`config.mk`:
```
export PLATFORM = ihp-sg13g2
export DESIGN_NAME = ps2_key_sequencer
export DESIGN_NICKNAME = d
export VERILOG_FILES = /design/src/rtl/ps2_pkg.sv /design/src/rtl/ps2_event_fifo.sv /design/src/rtl/ps2_key_sequencer.sv
export SDC_FILE = /design/constraint.sdc
export NUM_CORES = 1
export LEC_CHECK = 0
export ABC_AREA = 1
export ABC_CLOCK_PERIOD_IN_PS = 2800
export BUFFER_PORTS_ARGS = -buffer_cell sg13g2_buf_2
export CAP_MARGIN = 10
export CORE_UTILIZATION = 50
export CTS_BUF_LIST = sg13g2_buf_4
export CTS_CLUSTER_SIZE = 7
export DETAILED_ROUTE_END_ITERATION = 10
export PLACE_DENSITY = 0.71
export SLEW_MARGIN = 20
export SYNTH_ARGS = -nofsm -noshare
export SYNTH_HDL_FRONTEND = slang
export SYNTH_SLANG_ARGS = --single-unit
```
`constraint.sdc`:
```
create_clock -name slowClk -period 2.8 [get_ports slowClk]
set_input_delay 0.14 -clock slowClk [delete_from_list [all_inputs] [get_ports slowClk]]
set_output_delay 0.14 -clock slowClk [all_outputs]
set_load 0.01 [all_outputs]
```
`src/rtl/ps2_pkg.sv`:
```
// Shared PS/2 scancode constants, sequencer states and key-event layout.
// Imported by the event FIFO and the key sequencer.
package ps2_pkg;

  localparam logic [7:0] SC_E0     = 8'hE0;
  localparam logic [7:0] SC_F0     = 8'hF0;
  localparam logic [7:0] SC_BAT    = 8'hAA;
  localparam logic [7:0] SC_ACK    = 8'hFA;
  localparam logic [7:0] SC_RESEND = 8'hFE;
  localparam logic [7:0] SC_ECHO   = 8'hEE;
  localparam logic [7:0] SC_ERR0   = 8'h00;
  localparam logic [7:0] SC_ERR1   = 8'hFF;

  typedef enum logic [2:0] {
    ST_IDLE,
    ST_GOT_E0,
    ST_GOT_F0,
    ST_GOT_E0F0,
    ST_RECOVER
  } seq_state_e;

  typedef struct packed {
    logic       ext;
    logic       rel;
    logic [7:0] code;
  } key_event_t;

  localparam int EV_W = $bits(key_event_t);

  function automatic logic is_prefix(input logic [7:0] b);
    return (b == SC_E0) || (b == SC_F0);
  endfunction

  function automatic logic is_protocol(input logic [7:0] b);
    return (b == SC_ERR0) || (b == SC_BAT) ||
           (b == SC_ECHO) || (b == SC_ACK) ||
           (b == SC_RESEND) || (b == SC_ERR1);
  endfunction

endpackage

```
`src/rtl/ps2_event_fifo.sv`:
```
// Show-ahead FIFO of decoded key events.
// Head reads as zero when the FIFO is empty.
import ps2_pkg::*;

module ps2_event_fifo #(
  parameter int DEPTH = 4
) (
  input  logic            clk,
  input  logic            rst_n,
  input  logic            push,
  input  logic [EV_W-1:0] push_data,
  input  logic            pop,
  output logic            full,
  output logic            empty,
  output logic [EV_W-1:0] head
);

  localparam int AW = $clog2(DEPTH);

  logic [EV_W-1:0] mem_q [DEPTH];
  logic [AW:0]     wr_ptr_q, wr_ptr_d;
  logic [AW:0]     rd_ptr_q, rd_ptr_d;
  logic            do_push;
  logic            do_pop;

  assign empty = (wr_ptr_q == rd_ptr_q);
  assign full  = (wr_ptr_q[AW] != rd_ptr_q[AW]) &&
                 (wr_ptr_q[AW-1:0] == rd_ptr_q[AW-1:0]);

  // A pop frees the slot, so a push into a full FIFO still lands.
  assign do_pop  = pop && !empty;
  assign do_push = push && (!full || do_pop);

  assign head = empty ? '0 : mem_q[rd_ptr_q[AW-1:0]];

  always_comb begin
    wr_ptr_d = wr_ptr_q;
    rd_ptr_d = rd_ptr_q;
    if (do_push) wr_ptr_d = wr_ptr_q + 1'b1;
    if (do_pop)  rd_ptr_d = rd_ptr_q + 1'b1;
  end

  always_ff @(posedge clk or negedge rst_n) begin
    if (!rst_n) begin
      wr_ptr_q <= '0;
      rd_ptr_q <= '0;
      for (int i = 0; i < DEPTH; i++) mem_q[i] <= '0;
    end else begin
      wr_ptr_q <= wr_ptr_d;
      rd_ptr_q <= rd_ptr_d;
      if (do_push) mem_q[wr_ptr_q[AW-1:0]] <= push_data;
    end
  end

endmodule

```
`src/rtl/ps2_key_sequencer.sv`:
```
// Turns PS/2 receiver bytes into make/break key events with E0 tracking,
// and supervises the receiver through parity-error recovery.
import ps2_pkg::*;

module ps2_key_sequencer #(
  parameter int DEPTH   = 4,
  parameter int TIMEOUT = 4096
) (
  input  logic       slowClk,
  input  logic       resetN,
  input  logic       rxReceived,
  input  logic [7:0] rxValue,
  input  logic       rxError,
  output logic       rxReset,
  output logic       keyValid,
  output logic [7:0] keyCode,
  output logic       keyRelease,
  output logic       keyExtended,
  input  logic       keyPop,
  output logic       overflow,
  output logic [7:0] errorCount
);

  localparam int TW = $clog2(TIMEOUT + 1);

  seq_state_e  state_q, state_d;
  logic        pend_vld_q, pend_vld_d;
  logic [7:0]  pend_byte_q, pend_byte_d;
  logic [TW-1:0] tmo_q, tmo_d;
  logic [1:0]  rec_q, rec_d;
  logic [7:0]  err_q, err_d;
  logic        ovf_q, ovf_d;

  logic        commit;
  logic        tmo_hit;
  logic        push;
  key_event_t  push_ev;
  logic        fifo_full;
  logic        fifo_empty;
  logic [EV_W-1:0] head;

  assign commit  = pend_vld_q && !rxError;
  assign tmo_hit = (tmo_q == TW'(TIMEOUT - 1));

  always_comb begin
    state_d     = state_q;
    pend_vld_d  = 1'b0;
    pend_byte_d = pend_byte_q;
    rec_d       = rec_q;
    err_d       = err_q;
    push        = 1'b0;
    push_ev     = '0;
    if (rxReceived && state_q != ST_RECOVER) begin
      pend_vld_d  = 1'b1;
      pend_byte_d = rxValue;
    end
    if (rxError && state_q != ST_RECOVER) begin
      state_d    = ST_RECOVER;
      pend_vld_d = 1'b0;
      rec_d      = '0;
      if (err_q != 8'hFF) err_d = err_q + 8'd1;
    end else begin
      unique case (state_q)
        ST_IDLE: begin
          if (commit) begin
            unique case (1'b1)
              pend_byte_q == SC_E0: state_d = ST_GOT_E0;
              pend_byte_q == SC_F0: state_d = ST_GOT_F0;
              is_protocol(pend_byte_q): ;
              default: begin
                push    = 1'b1;
                push_ev = '{ext: 1'b0, rel: 1'b0, code: pend_byte_q};
              end
            endcase
          end
        end
        ST_GOT_E0: begin
          if (commit) begin
            unique case (1'b1)
              pend_byte_q == SC_F0: state_d = ST_GOT_E0F0;
              pend_byte_q == SC_E0: ;
              default: begin
                push    = 1'b1;
                push_ev = '{ext: 1'b1, rel: 1'b0, code: pend_byte_q};
                state_d = ST_IDLE;
              end
            endcase
          end else if (tmo_hit) begin
            state_d = ST_IDLE;
          end
        end
        ST_GOT_F0, ST_GOT_E0F0: begin
          if (commit) begin
            state_d = ST_IDLE;
            if (!is_prefix(pend_byte_q)) begin
              push    = 1'b1;
              push_ev = '{ext: state_q == ST_GOT_E0F0,
                          rel: 1'b1, code: pend_byte_q};
            end
          end else if (tmo_hit) begin
            state_d = ST_IDLE;
          end
        end
        ST_RECOVER: begin
          pend_vld_d = 1'b0;
          if (rec_q != 2'd2) rec_d = rec_q + 2'd1;
          else if (!rxError) state_d = ST_IDLE;
        end
        default: state_d = ST_IDLE;
      endcase
    end
  end

  // Any committed byte or state change restarts the inter-byte window.
  always_comb begin
    tmo_d = '0;
    if (state_d == state_q && !commit &&
        (state_q == ST_GOT_E0 || state_q == ST_GOT_F0 ||
         state_q == ST_GOT_E0F0))
      tmo_d = tmo_q + TW'(1);
  end

  always_comb begin
    ovf_d = ovf_q;
    if (push && fifo_full && !keyPop) ovf_d = 1'b1;
  end

  always_ff @(posedge slowClk or negedge resetN) begin
    if (!resetN) begin
      state_q     <= ST_IDLE;
      pend_vld_q  <= 1'b0;
      pend_byte_q <= '0;
      tmo_q       <= '0;
      rec_q       <= '0;
      err_q       <= '0;
      ovf_q       <= 1'b0;
    end else begin
      state_q     <= state_d;
      pend_vld_q  <= pend_vld_d;
      pend_byte_q <= pend_byte_d;
      tmo_q       <= tmo_d;
      rec_q       <= rec_d;
      err_q       <= err_d;
      ovf_q       <= ovf_d;
    end
  end

  ps2_event_fifo #(
    .DEPTH(DEPTH)
  ) u_fifo (
    .clk      (slowClk),
    .rst_n    (resetN),
    .push     (push),
    .push_data(push_ev),
    .pop      (keyPop),
    .full     (fifo_full),
    .empty    (fifo_empty),
    .head     (head)
  );

  assign rxReset    = (state_q == ST_RECOVER) && (rec_q != 2'd2);
  assign keyValid   = !fifo_empty;
  assign keyExtended = head[EV_W-1];
  assign keyRelease = head[EV_W-2];
  assign keyCode    = head[7:0];
  assign overflow   = ovf_q;
  assign errorCount = err_q;

endmodule
```
# --- Yosys cells after proc, flatten, opt, wreduce, memory -nomap -nowiden ---
# Cells that the tools add are included.
word_totals:
  output_inout_bits: 21
  inputBits: 13
  wordCells: 117
  regBits: 82
classes:
  eq_ne: 19
  muxes: 40
  n_bitwise: 2
  reduce_logical: 35
  n_addsub: 5
  n_lt_le_gt_ge: 3
ops:
  columns: ["cell", "count"]
  rows:
  - ["2-to-1 mux 10 bit", 9]
  - ["equality test 8 bit (second input constant)", 7]
  - ["bitwise mux 40 bit", 1]
  - ["case mux 10 bit (3 select lines)", 1]
  - ["2-to-1 mux 3 bit", 7]
  - ["binary-select mux 10 bit (select 2 bit)", 1]
  - ["demux 10 bit (select 2 bit)", 1]
  - ["2-to-1 mux 8 bit", 2]
  - ["adder 13 x 1 -> 13 bit (second input constant)", 1]
  - ["equality test 13 x 12 -> 1 bit (second input constant)", 1]
  - ["2-to-1 mux 13 bit", 1]
  - ["logical AND 1 bit", 12]
  - ["case mux 3 bit (2 select lines)", 2]
  - ["case mux 3 bit (4 select lines)", 1]
  - ["2-to-1 mux 1 bit", 10]
  - ["logical OR 1 bit", 9]
  - ["adder 8 x 1 -> 8 bit (second input constant)", 1]
  - ["logical NOT 8 bit", 1]
  - ["inequality test 8 bit (second input constant)", 1]
  - ["adder 3 x 1 -> 3 bit (second input constant)", 2]
  - ["equality test 3 x 2 -> 1 bit (second input constant)", 2]
  - ["equality test 3 bit", 2]
  - [">= comparator 3 bit (second input constant)", 2]
  - ["2-to-1 mux 2 bit", 3]
  - ["16 further kinds", 24]

# --- Longest topological paths before layout ---
# Gate-level depths: netlist (run 1).
depth:
  depth_word: 13
  ltp_mapped: 12
  ltp_nobuf: 11

# --- Modules after synthesis ---
# From an unflattened synthesis (run 1), not the netlist that was laid out.
unflattened:
  hier_cells: 473
  hier_area_um2: 7948.9
by_module_without_submodules:
  columns: ["mod", "cells_per_inst", "seq_area_each_um2", "area_each_um2", "n_inst"]
  rows:
  - ["ps2_event_fifo", 279, 2253.5, 4681.2, 1]
  - ["ps2_key_sequencer", 194, 1763.6, 3267.7, 1]

# --- Worst setup path after synthesis (run 1) ---
# No wires, ideal clock.
synth_timing:
  path_type: "register to register"
  from: "register tmo_q[0]"
  to: "register tmo_q[2]"
  path_stages_with_launch: 13
  arrival_time_ns: 1.382
  path_slack_ns: 1.295
  setup_time_ns: 0.123
  path_cell_list: "dfrbpq_1 > nand3_1 > nor3_2 > nand4_1 > nor3_2 > nand4_1 > nand2_1 > nand2_1 > nand2_1 > nand2_1 > nand2_2 > buf_8 > nor3_1"
synth_via:
  elab_chain_len: 9
  word_cells_on_any_way: 11
  cone_classes: "add/sub: 1; eq/ne: 2; mux: 6; reduce/logical: 2"
synth_lines:
  columns: ["item", "line", "rtl"]
  rows:
  - ["from (decl)", "ps2_key_sequencer.sv:29", "logic [TW-1:0] tmo_q, tmo_d;"]
  - ["from (signal assigned)", "ps2_key_sequencer.sv:141", "tmo_q <= tmo_d;"]
  - ["equality test 13 x 12 -> 1 bit", "ps2_key_sequencer.sv:43", "assign tmo_hit = (tmo_q == TW'(TIMEOUT - 1));"]
  - ["2-to-1 mux 3 bit", "ps2_key_sequencer.sv:88, ps2_key_sequencer.sv:100", null]
  - ["2-to-1 mux 3 bit, on equally long branches", "ps2_key_sequencer.sv:93, ps2_key_sequencer.sv:78", null]
  - ["case mux 3 bit (4 select lines)", "ps2_key_sequencer.sv:63", "unique case (state_q)"]
  - ["2-to-1 mux 3 bit", "ps2_key_sequencer.sv:57", "if (rxError && state_q != ST_RECOVER) begin"]
  - ["equality test 3 bit", "ps2_key_sequencer.sv:117", "if (state_d == state_q && !commit &&"]
  - ["logical AND 1 bit (2 in series)", "ps2_key_sequencer.sv:117", null]
  - ["2-to-1 mux 13 bit (*)", "ps2_key_sequencer.sv:117", null]
  - ["net tmo_d[2]", "ps2_key_sequencer.sv:29", null]
# Mark *: on every way through the listed nets, which the timed path passes. The rest lies on a longest branch.
# A chain may end at the register's enable or synchronous reset.

# --- Worst setup path after layout (run 1) ---
layout_timing:
  from: "input port rxError"
  to: "register u_fifo.mem_q[23] (netlist name)"
layout_via:
  elab_chain_len: 6
  word_cells_on_any_way: 15
  cone_classes: "mux: 11; reduce/logical: 4"
layout_lines:
  columns: ["item", "line", "rtl"]
  rows:
  - ["from (decl)", "ps2_key_sequencer.sv:13", "input logic rxError,"]
  - ["logical NOT 1 bit", null, null]
  - ["logical AND 1 bit", "ps2_key_sequencer.sv:42", "assign commit = pend_vld_q && !rxError;"]
  - ["2-to-1 mux 10 bit (tied with other cells)", "ps2_key_sequencer.sv:93", "if (commit) begin"]
  - ["case mux 10 bit (3 select lines) or case mux 1 bit (3 select lines) (tied branches)", "ps2_key_sequencer.sv:63", null]
  - ["2-to-1 mux 10 bit or 2-to-1 mux 1 bit (tied branches)", "ps2_key_sequencer.sv:57", null]
  - ["bitwise mux 40 bit or logical AND 1 bit (tied branches)", "ps2_event_fifo.sv:51, ps2_event_fifo.sv:32", null]
  - ["to (signal, indexed assignment)", "ps2_event_fifo.sv:51", "if (do_push) mem_q[wr_ptr_q[AW-1:0]] <= push_data;"]
  - ["to (decl)", "ps2_event_fifo.sv:20", "logic [EV_W-1:0] mem_q [DEPTH];"]
# Parallel ways exist; a longest one is shown, timed or not.

==> results.yml, run 1 <==
sta:
  hold_ws_ns: 0.03142
  slew_violations: 0
  final-hold-violation-count: 0
  finClkSkew_ns: 0.006959
  fin_crit_ns: 1.985
  fin_setup_tns_ns: 0
  slew_headroom_pct: 83.66
  fanout_violations: 1
  fin_crit_sh_pct: 70.91
  rsz0062_at_grt: "no"
  worstMarginPinSlew_ns: 0.4096
  clock.fmax_mhz: 503.7
  setup_viol: 0
critical_path:
  cp-end-kind: "flop"
  worstSetupStartpointType: "primary input"
  reg2reg_depth: 11
  rrSetupSlack_ns: 0.85
  endpoint: "u_fifo.mem_q[23]"
  crit_type: "in -> reg"
  required_ns: 2.96
  crit_arrival_ns: 2.14
  timing.rr.end: "u_fifo.mem_q[23]"
  worstPathMaxFanout: 8
  rr_startpoint: "pend_byte_q[2]"
  cp-startpoint: "rxError"
grt:
  grt_pass1_wl_um: 18840
  use_metal2_pct: 17.58
  grt_start_max_net_pins: 17
  grt_use_metal4_pct: 0
  grt_pass1_vias: 3048
  grt.busiest_layer: "Metal2"
  antenna_found_initial: 0
  use_metal3_pct: 11.14
  grt_usage_pct: 6.991
  grt.overflow.total: 0
flow_run:
  drv_cap: 0
cts:
  clock-sinks: 82
  ctsResizeCount: 0
  cts_tree: "built"
  ctsHoldBuffers: 1
  clkTransAtPathRegs_ns: 0.04
  cts_inserted_buffers: 17
  clock_path_buffers: 2
  clock_latency_ns: 0.29
  htreeDepth: 4
  cts_setup_buffers: 0
  cts_root_buffer: "buf_4"
drt:
  wl_metal3_um: 5029
  wl_um: 11150
  wl_metal2_um: 5890
  detail_route.vias_per_cell: 6.210
  drtIter0Drc: 194
  vias: 2931
  drt_pass1_iterations: 4
  drc: 0
  wire_per_inst_um: 23.63
  ant_nets: 0
  wl_metal4_um: 221
power_and_ir_drop:
  p_leak_uw: 0.3854
  finalPower_uw: 2995
  power_density_mw_per_mm2: 389.5
  ir_drop_uv: 5982
yosys:
  syn_area_mm2: 0.006956
  syn_nets: 403
  ys_seq_elements: 82
  synth_cell_type_count: 26
  yosys_warnings: 1
  syn_avg_cell_area_um2: 17.84
  syn-instance-count: 390
  yosysSeqAreaShare_pct: 57.75
status:
  outcome: "finished with violations"
  failed_checks: "fanout limit"
floorplanning:
  initial_core_util_pct: 52.16
  core-area_mm2: 0.01334
  num_rows: 30
  die_w_um: 153.0
  die_h_um: 153.0
  n_tap_cell: 0
  ios: 34
  dieArea_mm2: 0.02339
final_layout:
  final_nets: 473
  diodes: 0
  areaGrowthSynthToFinish_pct: 10.54
  drive_gt1_share_pct: 12.71
min_path:
  hp-start: "rxValue[6]"
  min_path_type: "in -> reg"
placed_design:
  gp_congestion: 0.4951
  portBuffers: 33
  dp_hpwl_um: 8500
-- metal layers --
metal   share of wire (%)  vias to the layer above
Metal3                 45                       55
Metal5              0.099                        -
Metal2                 53                     1341
Metal1                  -                     1531
Metal4                2.0                        4
-- synth_stat cells --
library cell | number | share of area [%]
a21o_1 | 3 | 0.55
a21oi_1 | 45 | 5.9
a21oi_2 | 1 | 0.21
a221oi_1 | 10 | 2.1
and2_1 | 1 | 0.13
and3_1 | 1 | 0.18
buf_1 | 8 | 0.83
buf_2 | 3 | 0.39
buf_8 | 2 | 0.68
dfrbpq_1 | 82 | 58
inv_1 | 42 | 3.3
mux2_1 | 20 | 5.2
nand2_1 | 30 | 3.1
nand2_2 | 3 | 0.47
nand2b_1 | 7 | 0.91
nand3_1 | 4 | 0.52
nand4_1 | 3 | 0.47
nor2_1 | 45 | 4.7
nor2_2 | 1 | 0.16
nor2b_1 | 5 | 0.65
nor3_1 | 25 | 3.3
nor3_2 | 5 | 1.2
nor4_1 | 3 | 0.47
o21ai_1 | 21 | 2.7
xnor2_1 | 15 | 3.1
xor2_1 | 5 | 1.0
-- per-stage QoR --
| stage | cells | utilization, % | setup WS, ns | cell area [µm²] |
|---|---|---|---|---|
| 2_1_floorplan | 390 | - | 1.295 | 6956 |
| 3_3_place_gp | 439 | 54.99 | 0.9501 | 7334 |
| 3_5_place_dp | 439 | 54.99 | 0.8905 | 7334 |
| 4_1_cts | 471 | 57.54 | 0.8419 | 7673 |
| 5_1_grt | 472 | 57.66 | 0.6281 | 7689 |
| 6_report | 472 | 57.66 | 0.8146 | 7689 |
-- state kept, by name (all words and copies together), names as in the netlist --
register	cells
u_fifo.rd_ptr_q	3
u_fifo.mem_q	40
rec_q	2
pend_vld_q	1
pend_byte_q	8
u_fifo.wr_ptr_q	3
overflow	1
state_q	3
tmo_q	13
errorCount	8
-- cells by family (layout without fill, tap and decap cells) --
kind of cell / after synthesis / after routing / synth area share [%]
flip-flops: 82 / 82 / 57.75
buffers and inverters: 55 / 137 / 5.190
AND/OR/NAND/NOR: 133 / 133 / 16.22
multiplexers: 20 / 20 / 5.216
XOR/XNOR: 20 / 20 / 4.173
AO/OA/AOI/OAI: 80 / 80 / 11.45
-- critical path: stages --
cell and delay (ns):
dlygate4sd3_1 0.36, buf_2 0.09, inv_1 0.07, nand2_2 0.11, nor2_1 0.08, inv_1 0.07
a21oi_1 0.24, nand2_2 0.20, nor3_1 0.38, buf_1 0.26, nand2_1 0.09, o21ai_1 0.05
-- report_power, final --
part | total (µW) | switching [µW] | internal, µW
clock | 513 | 276 | 236
combinational | 581 | 352 | 229
sequential | 1900 | 89.8 | 1810
total | 2990 | 718 | 2280
-- cell type report --
type	instances	area, µm²
inverter	42	228.6
fill	721	5646
sequential	82	4017
clock inverter	14	76.20
timing repair buffer	64	542.5
clock buffer	17	246.8
multi-input combinational	253	2578
-- placed cells by master, fill, tap and decap left out, drive strengths merged, types with 15 or more instances in the layout --
master / count
inv: 56
a21oi: 46
mux2: 20
o21ai: 21
nor3: 30
nand2: 33
buf: 79
dfrbpq: 82
xnor2: 15
nor2: 46
-- worst min-delay path by stage --
stage	to	cells after the start
after floorplan	pend_vld_q	1
after global placement	overflow	1
after detailed placement	overflow	1
after CTS	pend_byte_q[6]	3
after global routing	pend_byte_q[1]	3
final	pend_byte_q[6]	3
No activity file was read; power rests on OpenSTA's default activity.
==> inputs of run 2 (changes only) <==
--- a/config.mk
+++ b/config.mk
@@ -5,15 +5,15 @@
 export SDC_FILE = /design/constraint.sdc
 export NUM_CORES = 1
 export LEC_CHECK = 0
-export ABC_AREA = 1
-export ABC_CLOCK_PERIOD_IN_PS = 2800
+export ABC_AREA = 0
+export ABC_CLOCK_PERIOD_IN_PS = 1800
 export BUFFER_PORTS_ARGS = -buffer_cell sg13g2_buf_2
 export CAP_MARGIN = 10
 export CORE_UTILIZATION = 50
 export CTS_BUF_LIST = sg13g2_buf_4
 export CTS_CLUSTER_SIZE = 7
 export DETAILED_ROUTE_END_ITERATION = 10
-export PLACE_DENSITY = 0.71
+export PLACE_DENSITY = 0.74
 export SLEW_MARGIN = 20
 export SYNTH_ARGS = -nofsm -noshare
 export SYNTH_HDL_FRONTEND = slang
==> constraint.sdc (replaced) <==
create_clock -name slowClk -period 1.8 [get_ports slowClk]
set_input_delay 0.09 -clock slowClk [delete_from_list [all_inputs] [get_ports slowClk]]
set_output_delay 0.09 -clock slowClk [all_outputs]
set_load 0.01 [all_outputs]
==> run 2 against run 1 <==
Against the previous run: the flow still finishes with violations (fanout limit); clock power is 54% higher; cell area is 2.2% higher; combinational power is 64% higher; sequential power is 57% higher; clock-buffer cell count stayed put; critical endpoint is now u_fifo.mem_q[37]; largest cell class unchanged.
==> results.yml, run 2 <==
status:
  outcome: "finished with violations"
  failed_checks: "fanout limit"
placed_design:
  dp_hpwl_um: 8275
  gp_congestion: 0.4750
  portBuffers: 33
  place_area_mm2: 0.007368
  placed_cells: 369
final_layout:
  drive_gt1_share_pct: 13.41
  most-common-layout-cells: "82 x dfrbpq_1, 44 x mux2_1, 34 x buf_2, 32 x inv_1, 30 x buf_1"
  final-instance-count-excl-fill: 410
  design_area_mm2: 0.007856
  final_nets: 411
  final_common_cell: "dfrbpq_1"
  top_register: "u_fifo.mem_q"
  fillCellCount: 705
  layout_top_registers: "u_fifo.mem_q: 40 flops, tmo_q: 13 flops"
  diodes: 0
  largest_reg_flops: 40
  areaGrowthSynthToFinish_pct: 11.60
sta:
  fin_setup_tns_ns: 0
  finClkSkew_ns: 0.008854
  fin_crit_ns: 1.631
  worstMarginPinSlew_ns: 0.4157
  rsz0062_at_grt: "no"
  setup_viol: 0
  hold_ws_ns: 0.03384
  final-hold-violation-count: 0
  slew_violations: 0
  slew_headroom_pct: 83.42
  clock.fmax_mhz: 613.2
  fin_crit_sh_pct: 90.60
  fanout_violations: 1
critical_path:
  worstSetupStartpointType: "flop"
  cp-startpoint: "pend_byte_q[6]"
  rr_startpoint: "pend_byte_q[6]"
  crit_type: "reg -> reg"
  required_ns: 1.97
  crit_arrival_ns: 1.80
  worstPathMaxFanout: 8
  cp-end-kind: "flop"
grt:
  grt_use_metal4_pct: 0
  grt_start_max_net_pins: 17
  grt.overflow.total: 0
  grt.busiest_layer: "Metal2"
  use_metal3_pct: 10.33
  use_metal2_pct: 17.22
  grt_usage_pct: 6.683
  grt_pass1_vias: 2718
  grt_pass1_wl_um: 17930
  antenna_found_initial: 0
drt:
  wl_metal4_um: 99
  vias: 2523
  wl_um: 10850
  wl_metal3_um: 4664
  drtIter0Drc: 134
  wire_per_inst_um: 26.47
  drc: 0
  wl_metal2_um: 6089
  detail_route.vias_per_cell: 6.154
  drt_pass1_iterations: 4
  ant_nets: 0
cts:
  cts_root_buffer: "buf_4"
  cts_tree: "built"
  clock_path_buffers: 2
  clkTransAtPathRegs_ns: 0.05
  clock-sinks: 82
  htreeDepth: 4
  clock_latency_ns: 0.29
  cts_inserted_buffers: 17
yosys:
  synth_most_common_cell: "dfrbpq_1"
  yosys_warnings: 1
  synth_area_leader_cell: "dfrbpq_1"
  syn_nets: 333
  syn_area_mm2: 0.007040
  syn_avg_cell_area_um2: 22.00
  yosysSeqAreaShare_pct: 57.06
  synth_top_area_share_pct: 57.06
  syn-instance-count: 320
  ys.flop_type: "dfrbpq_1"
  netlist_top_cells_count: "82 x dfrbpq_1, 44 x mux2_1, 18 x inv_1, 18 x nor2_1"
  synthTopCellsByArea: "dfrbpq_1 57%, mux2_1 11%, mux4_1 5.4%, xnor2_1 3.1%, xor2_1 2.1%"
  synth_cell_type_count: 32
  ys_seq_elements: 82
floorplanning:
  ios: 34
  die_w_um: 153.7
  n_tap_cell: 0
  die_h_um: 153.7
  core-area_mm2: 0.01384
  num_rows: 31
  initial_core_util_pct: 50.88
  dieArea_mm2: 0.02361
min_path:
  min_path_type: "in -> async"
power_and_ir_drop:
  p_leak_uw: 0.4174
  power_density_mw_per_mm2: 601.8
  ir_drop_uv: 7365
  finalPower_uw: 4728
flow_run:
  drv_cap: 0
[run 2: cell types whose count changed in the layout (fill, tap and decap cells not counted), moves of 6 or more]
cell	previous run	this run
a221oi_1	10	1
nand3_1	4	12
nor2_1	45	18
nand4_1	3	9
and2_1	1	12
nand2_1	30	15
nor3_1	25	15
a21oi_1	45	4
inv_1	56	32
nand2b_1	7	1
o21ai_1	21	11
mux2_1	20	44
mux4_1	0	10
dlygate4sd3_1	2	10
[run 2: cell families after synthesis]
group	Yosys count	share of synthesized area, %
buffers and inverters	33	4.175
DFF	82	57.06
xor gates and xnor gates	25	5.155
and+or+nand+nor	104	13.66
AOI/OAI and AO/OA	22	3.195
muxes	54	16.75
[run 2: metal layers]
layer | vias up | part of all wire, %
Metal5 | - | 0
Metal4 | 0 | 0.91
Metal3 | 29 | 43
Metal2 | 1119 | 56
Metal1 | 1375 | -
[run 2: path summary, 6_finish.rpt]
kind / endpoint / slack, ns / cells after the start
worst max register to register: u_fifo.mem_q[37] / 0.17 / 7
max in group asynchronous: u_fifo.mem_q[10] / 1.21 / 3
min in group slowClk: pend_vld_q / 0.13 / 3
worst max-delay path: u_fifo.mem_q[37] / 0.17 / 7
worst min register to register: u_fifo.wr_ptr_q[2] / 0.30 / 1
worst min-delay path: tmo_q[7] / 0.03 / 1
[run 2: report_power, final]
group / internal [µW] / switching (µW)
Combinational: 525 / 427
Sequential: 2820 / 168
Clock: 368 / 421
[run 2: layout make-up]
| class | count | area, µm² | share of cell area [%] |
|---|---|---|---|
| inverters | 18 | 97.98 | 1.247 |
| repair buffers | 74 | 689.5 | 8.776 |
| flip-flops and latches | 82 | 4017 | 51.13 |
| clock buffers | 17 | 246.8 | 3.141 |
| multi-input cells | 205 | 2729 | 34.73 |
| clock inverters | 14 | 76.20 | 0.9700 |
[run 2: metrics by stage]
step | setup slack (ns) | utilization, %
finish | 0.1692 | 56.78
global route | 0.08738 | 56.78
CTS | 0.1025 | 56.77
detailed placement | 0.2175 | 53.25
global placement | 0.2640 | 53.25
floorplan | 0.6268 | -
[run 2: timing repair]
item,4_1_cts,5_1_grt
gates resized for setup,0,1
setup buffers,0,0
setup endpoints to repair,0,2
hold buffers,10,0
hold endpoints to repair,11,0
[run 2: worst max-delay path: stages, from the launching register on]
cell	delay, ns
dfrbpq_1	0.25
nor4_1	0.07
a21oi_1	0.08
a221oi_1	0.13
buf_1	0.18
nor4_2	0.26
buf_1	0.32
mux2_1	0.23
==> inputs of run 3 (changes only) <==
--- a/config.mk
+++ b/config.mk
@@ -9,11 +9,11 @@
 export ABC_CLOCK_PERIOD_IN_PS = 1800
 export BUFFER_PORTS_ARGS = -buffer_cell sg13g2_buf_2
 export CAP_MARGIN = 10
-export CORE_UTILIZATION = 50
+export CORE_ASPECT_RATIO = 1.4
+export CORE_UTILIZATION = 40
 export CTS_BUF_LIST = sg13g2_buf_4
 export CTS_CLUSTER_SIZE = 7
 export DETAILED_ROUTE_END_ITERATION = 10
-export PLACE_DENSITY = 0.74
 export SLEW_MARGIN = 20
 export SYNTH_ARGS = -nofsm -noshare
 export SYNTH_HDL_FRONTEND = slang
==> run 3 against run 2 <==
Against the previous run: the run still ends with fanout limit unresolved; critical path depth shrank 2; wire length rose by 4.1%; global-route usage down 0.80 points; critical endpoint is now keyCode[4]; core utilization fell by 12 points.
==> results.yml, run 3 (same netlist as run 2, synthesis figures left out) <==
power_and_ir_drop:
  clockPowerShare_pct: 16.6
  p_sw_share_pct: 21.34
  pwr-share-comb_pct: 20.1
  p_leak_uw: 0.6263
  power_density_mw_per_mm2: 602.8
  p_sw_uw: 1007
  seqPwrFrac_pct: 63.3
  ir_drop_uv: 4216
  power.internal_uw: 3710
critical_path:
  cp-end-kind: "output port"
  path_buf_inv: 3
  crit_family: "buffers and inverters"
  crit_type: "reg -> out"
  worstSetupStartpointType: "flop"
  reg2reg_depth: 6
  timing.rr.end: "u_fifo.mem_q[1]"
  cp_slowest_cell: "buf_1"
  crit_chain: "buf_1 -> buf_1 -> mux4_1 -> and2_1 -> buf_2"
  rrSetupSlack_ns: 0.29
  worstPathMaxFanout: 8
  cpMostUsedCell: "buf_1"
  required_ns: 1.71
  max_stage_delay_ns: 0.42
  crit_arrival_ns: 1.59
  rr_startpoint: "pend_byte_q[5]"
placed_design:
  gp_congestion: 0.4860
  place_area_mm2: 0.007356
  post-place-ws_ns: 0.3050
  placed_cells: 366
  dp_hpwl_um: 8452
  portBuffers: 33
sta:
  final-hold-violation-count: 0
  clock.fmax_mhz: 595.8
  slew_violations: 0
  fin_setup_tns_ns: 0
  fin_crit_ns: 1.678
  fin_crit_sh_pct: 93.25
  setup_viol: 0
  rsz0062_at_grt: "no"
  fin_ws_ns: 0.1215
  worstMarginPinSlew_ns: 0.4651
  fanout_violations: 1
  slew_headroom_pct: 81.45
  finClkSkew_ns: 0.008638
min_path:
  min_to: "u_fifo.rd_ptr_q[0]"
  min_path_type: "in -> reg"
  holdPathStages: 3
  hp-start: "keyPop"
final_layout:
  areaGrowthSynthToFinish_pct: 11.16
  top_register: "u_fifo.mem_q"
  design_area_mm2: 0.007826
  final_common_cell: "dfrbpq_1"
  final_nets: 407
  most-common-layout-cells: "82 x dfrbpq_1, 44 x mux2_1, 34 x buf_2, 32 x inv_1, 26 x buf_1"
  diodes: 0
  final-instance-count-excl-fill: 406
  drive_gt1_share_pct: 13.79
  layout_top_registers: "u_fifo.mem_q: 40 flops, tmo_q: 13 flops"
  largest_reg_flops: 40
floorplanning:
  core-area_mm2: 0.01733
  dieArea_mm2: 0.02824
  initial_core_util_pct: 40.62
  ios: 34
  n_tap_cell: 0
  num_rows: 41
  die_w_um: 147.1
  die_h_um: 192.0
flow_run:
  drv_cap: 0
drt:
  wire_per_inst_um: 27.82
  drc: 0
  vias: 2538
  wl_um: 11300
  ant_nets: 0
  detail_route.vias_per_cell: 6.251
  drtIter0Drc: 107
  drt_pass1_iterations: 4
grt:
  grt_pass1_wl_um: 18170
  grt_start_max_net_pins: 17
  grt.overflow.total: 0
  grt_pass1_vias: 2759
  grt_usage_pct: 5.882
  antenna_found_initial: 0
status:
  failed_checks: "fanout limit"
  outcome: "finished with violations"
cts:
  cts_tree: "built"
  htreeDepth: 4
  cts_root_buffer: "buf_4"
  clock-sinks: 82
  clock_path_buffers: 2
  clkTransAtPathRegs_ns: 0.04
  ctsResizeCount: 0
  cts_setup_buffers: 0
  cts_inserted_buffers: 17
  clock_latency_ns: 0.29
[run 3: cell types whose count changed in the layout (fill, tap and decap cells not counted)]
| cell | delta |
|---|---|
| buf_1 | -4 |
| buf_4 | +1 |
| dlygate4sd3_1 | -1 |
[run 3: area by class of cell]
type / count / area [µm²]
clock buffers: 17 / 246.8
flip-flops and latches: 82 / 4017
inverters: 18 / 97.98
clock inverters: 14 / 76.20
repair buffers: 70 / 658.6
multi-input cells: 205 / 2729
fillers: 1029 / 9507
[run 3: worst max path at each step]
stage | from | endpoint | slack, ns | cells after the start
floorplan | pend_byte_q[4] | u_fifo.mem_q[5] | 0.63 | 8
global placement | pend_byte_q[5] | u_fifo.mem_q[0] | 0.33 | 6
CTS | u_fifo.rd_ptr_q[0] | keyCode[7] | 0.1 | 5
finish | u_fifo.rd_ptr_q[0] | keyCode[4] | 0.12 | 5
global route | u_fifo.rd_ptr_q[0] | keyCode[4] | 0.001 | 5
detailed placement | pend_byte_q[6] | u_fifo.mem_q[38] | 0.31 | 6
[run 3: worst min-delay path, stage by stage]
cell and delay (ns):
buf_2 0.08, nand2_1 0.04, xnor2_1 0.06
[run 3: what timing repair did]
| item | 4_1_cts | 5_1_grt |
|---|---|---|
| hold endpoints to repair | 10 | 0 |
| hold buffers | 9 | 0 |
| endpoints found under the setup margin | 0 | 0 |
[run 3: routing by layer]
metal | up-vias | GRT usage, % | wire length (µm) | share of wire (%)
Metal4 | 0 | 0 | 214 | 1.9
Metal5 | - | 0 | 0 | 0
Metal3 | 31 | 8.825 | 4683 | 41
Metal2 | 1145 | 15.49 | 6397 | 57
Metal1 | 1362 | - | - | -
[run 3: stage by stage]
step / total power, µW / util [%] / hold WS [ns]
floorplan: 3734 / - / 0.1428
global placement: 3947 / 42.44 / 0.2560
detailed placement: 3964 / 42.44 / 0.2599
CTS: 4757 / 45.15 / 0.007127
global route: 4932 / 45.15 / 0.009865
finish: 4717 / 45.15 / 0.01548
[run 3: power by group through the flow]
stage                     combinational, µW  sequential (µW)  clock, µW
after floorplan                         757             2980          0
after global placement                  936             3010          0
after detailed placement                943             3020          0
after CTS                               964             2990        806
after global routing                   1040             3010        879
final                                   948             2990        782
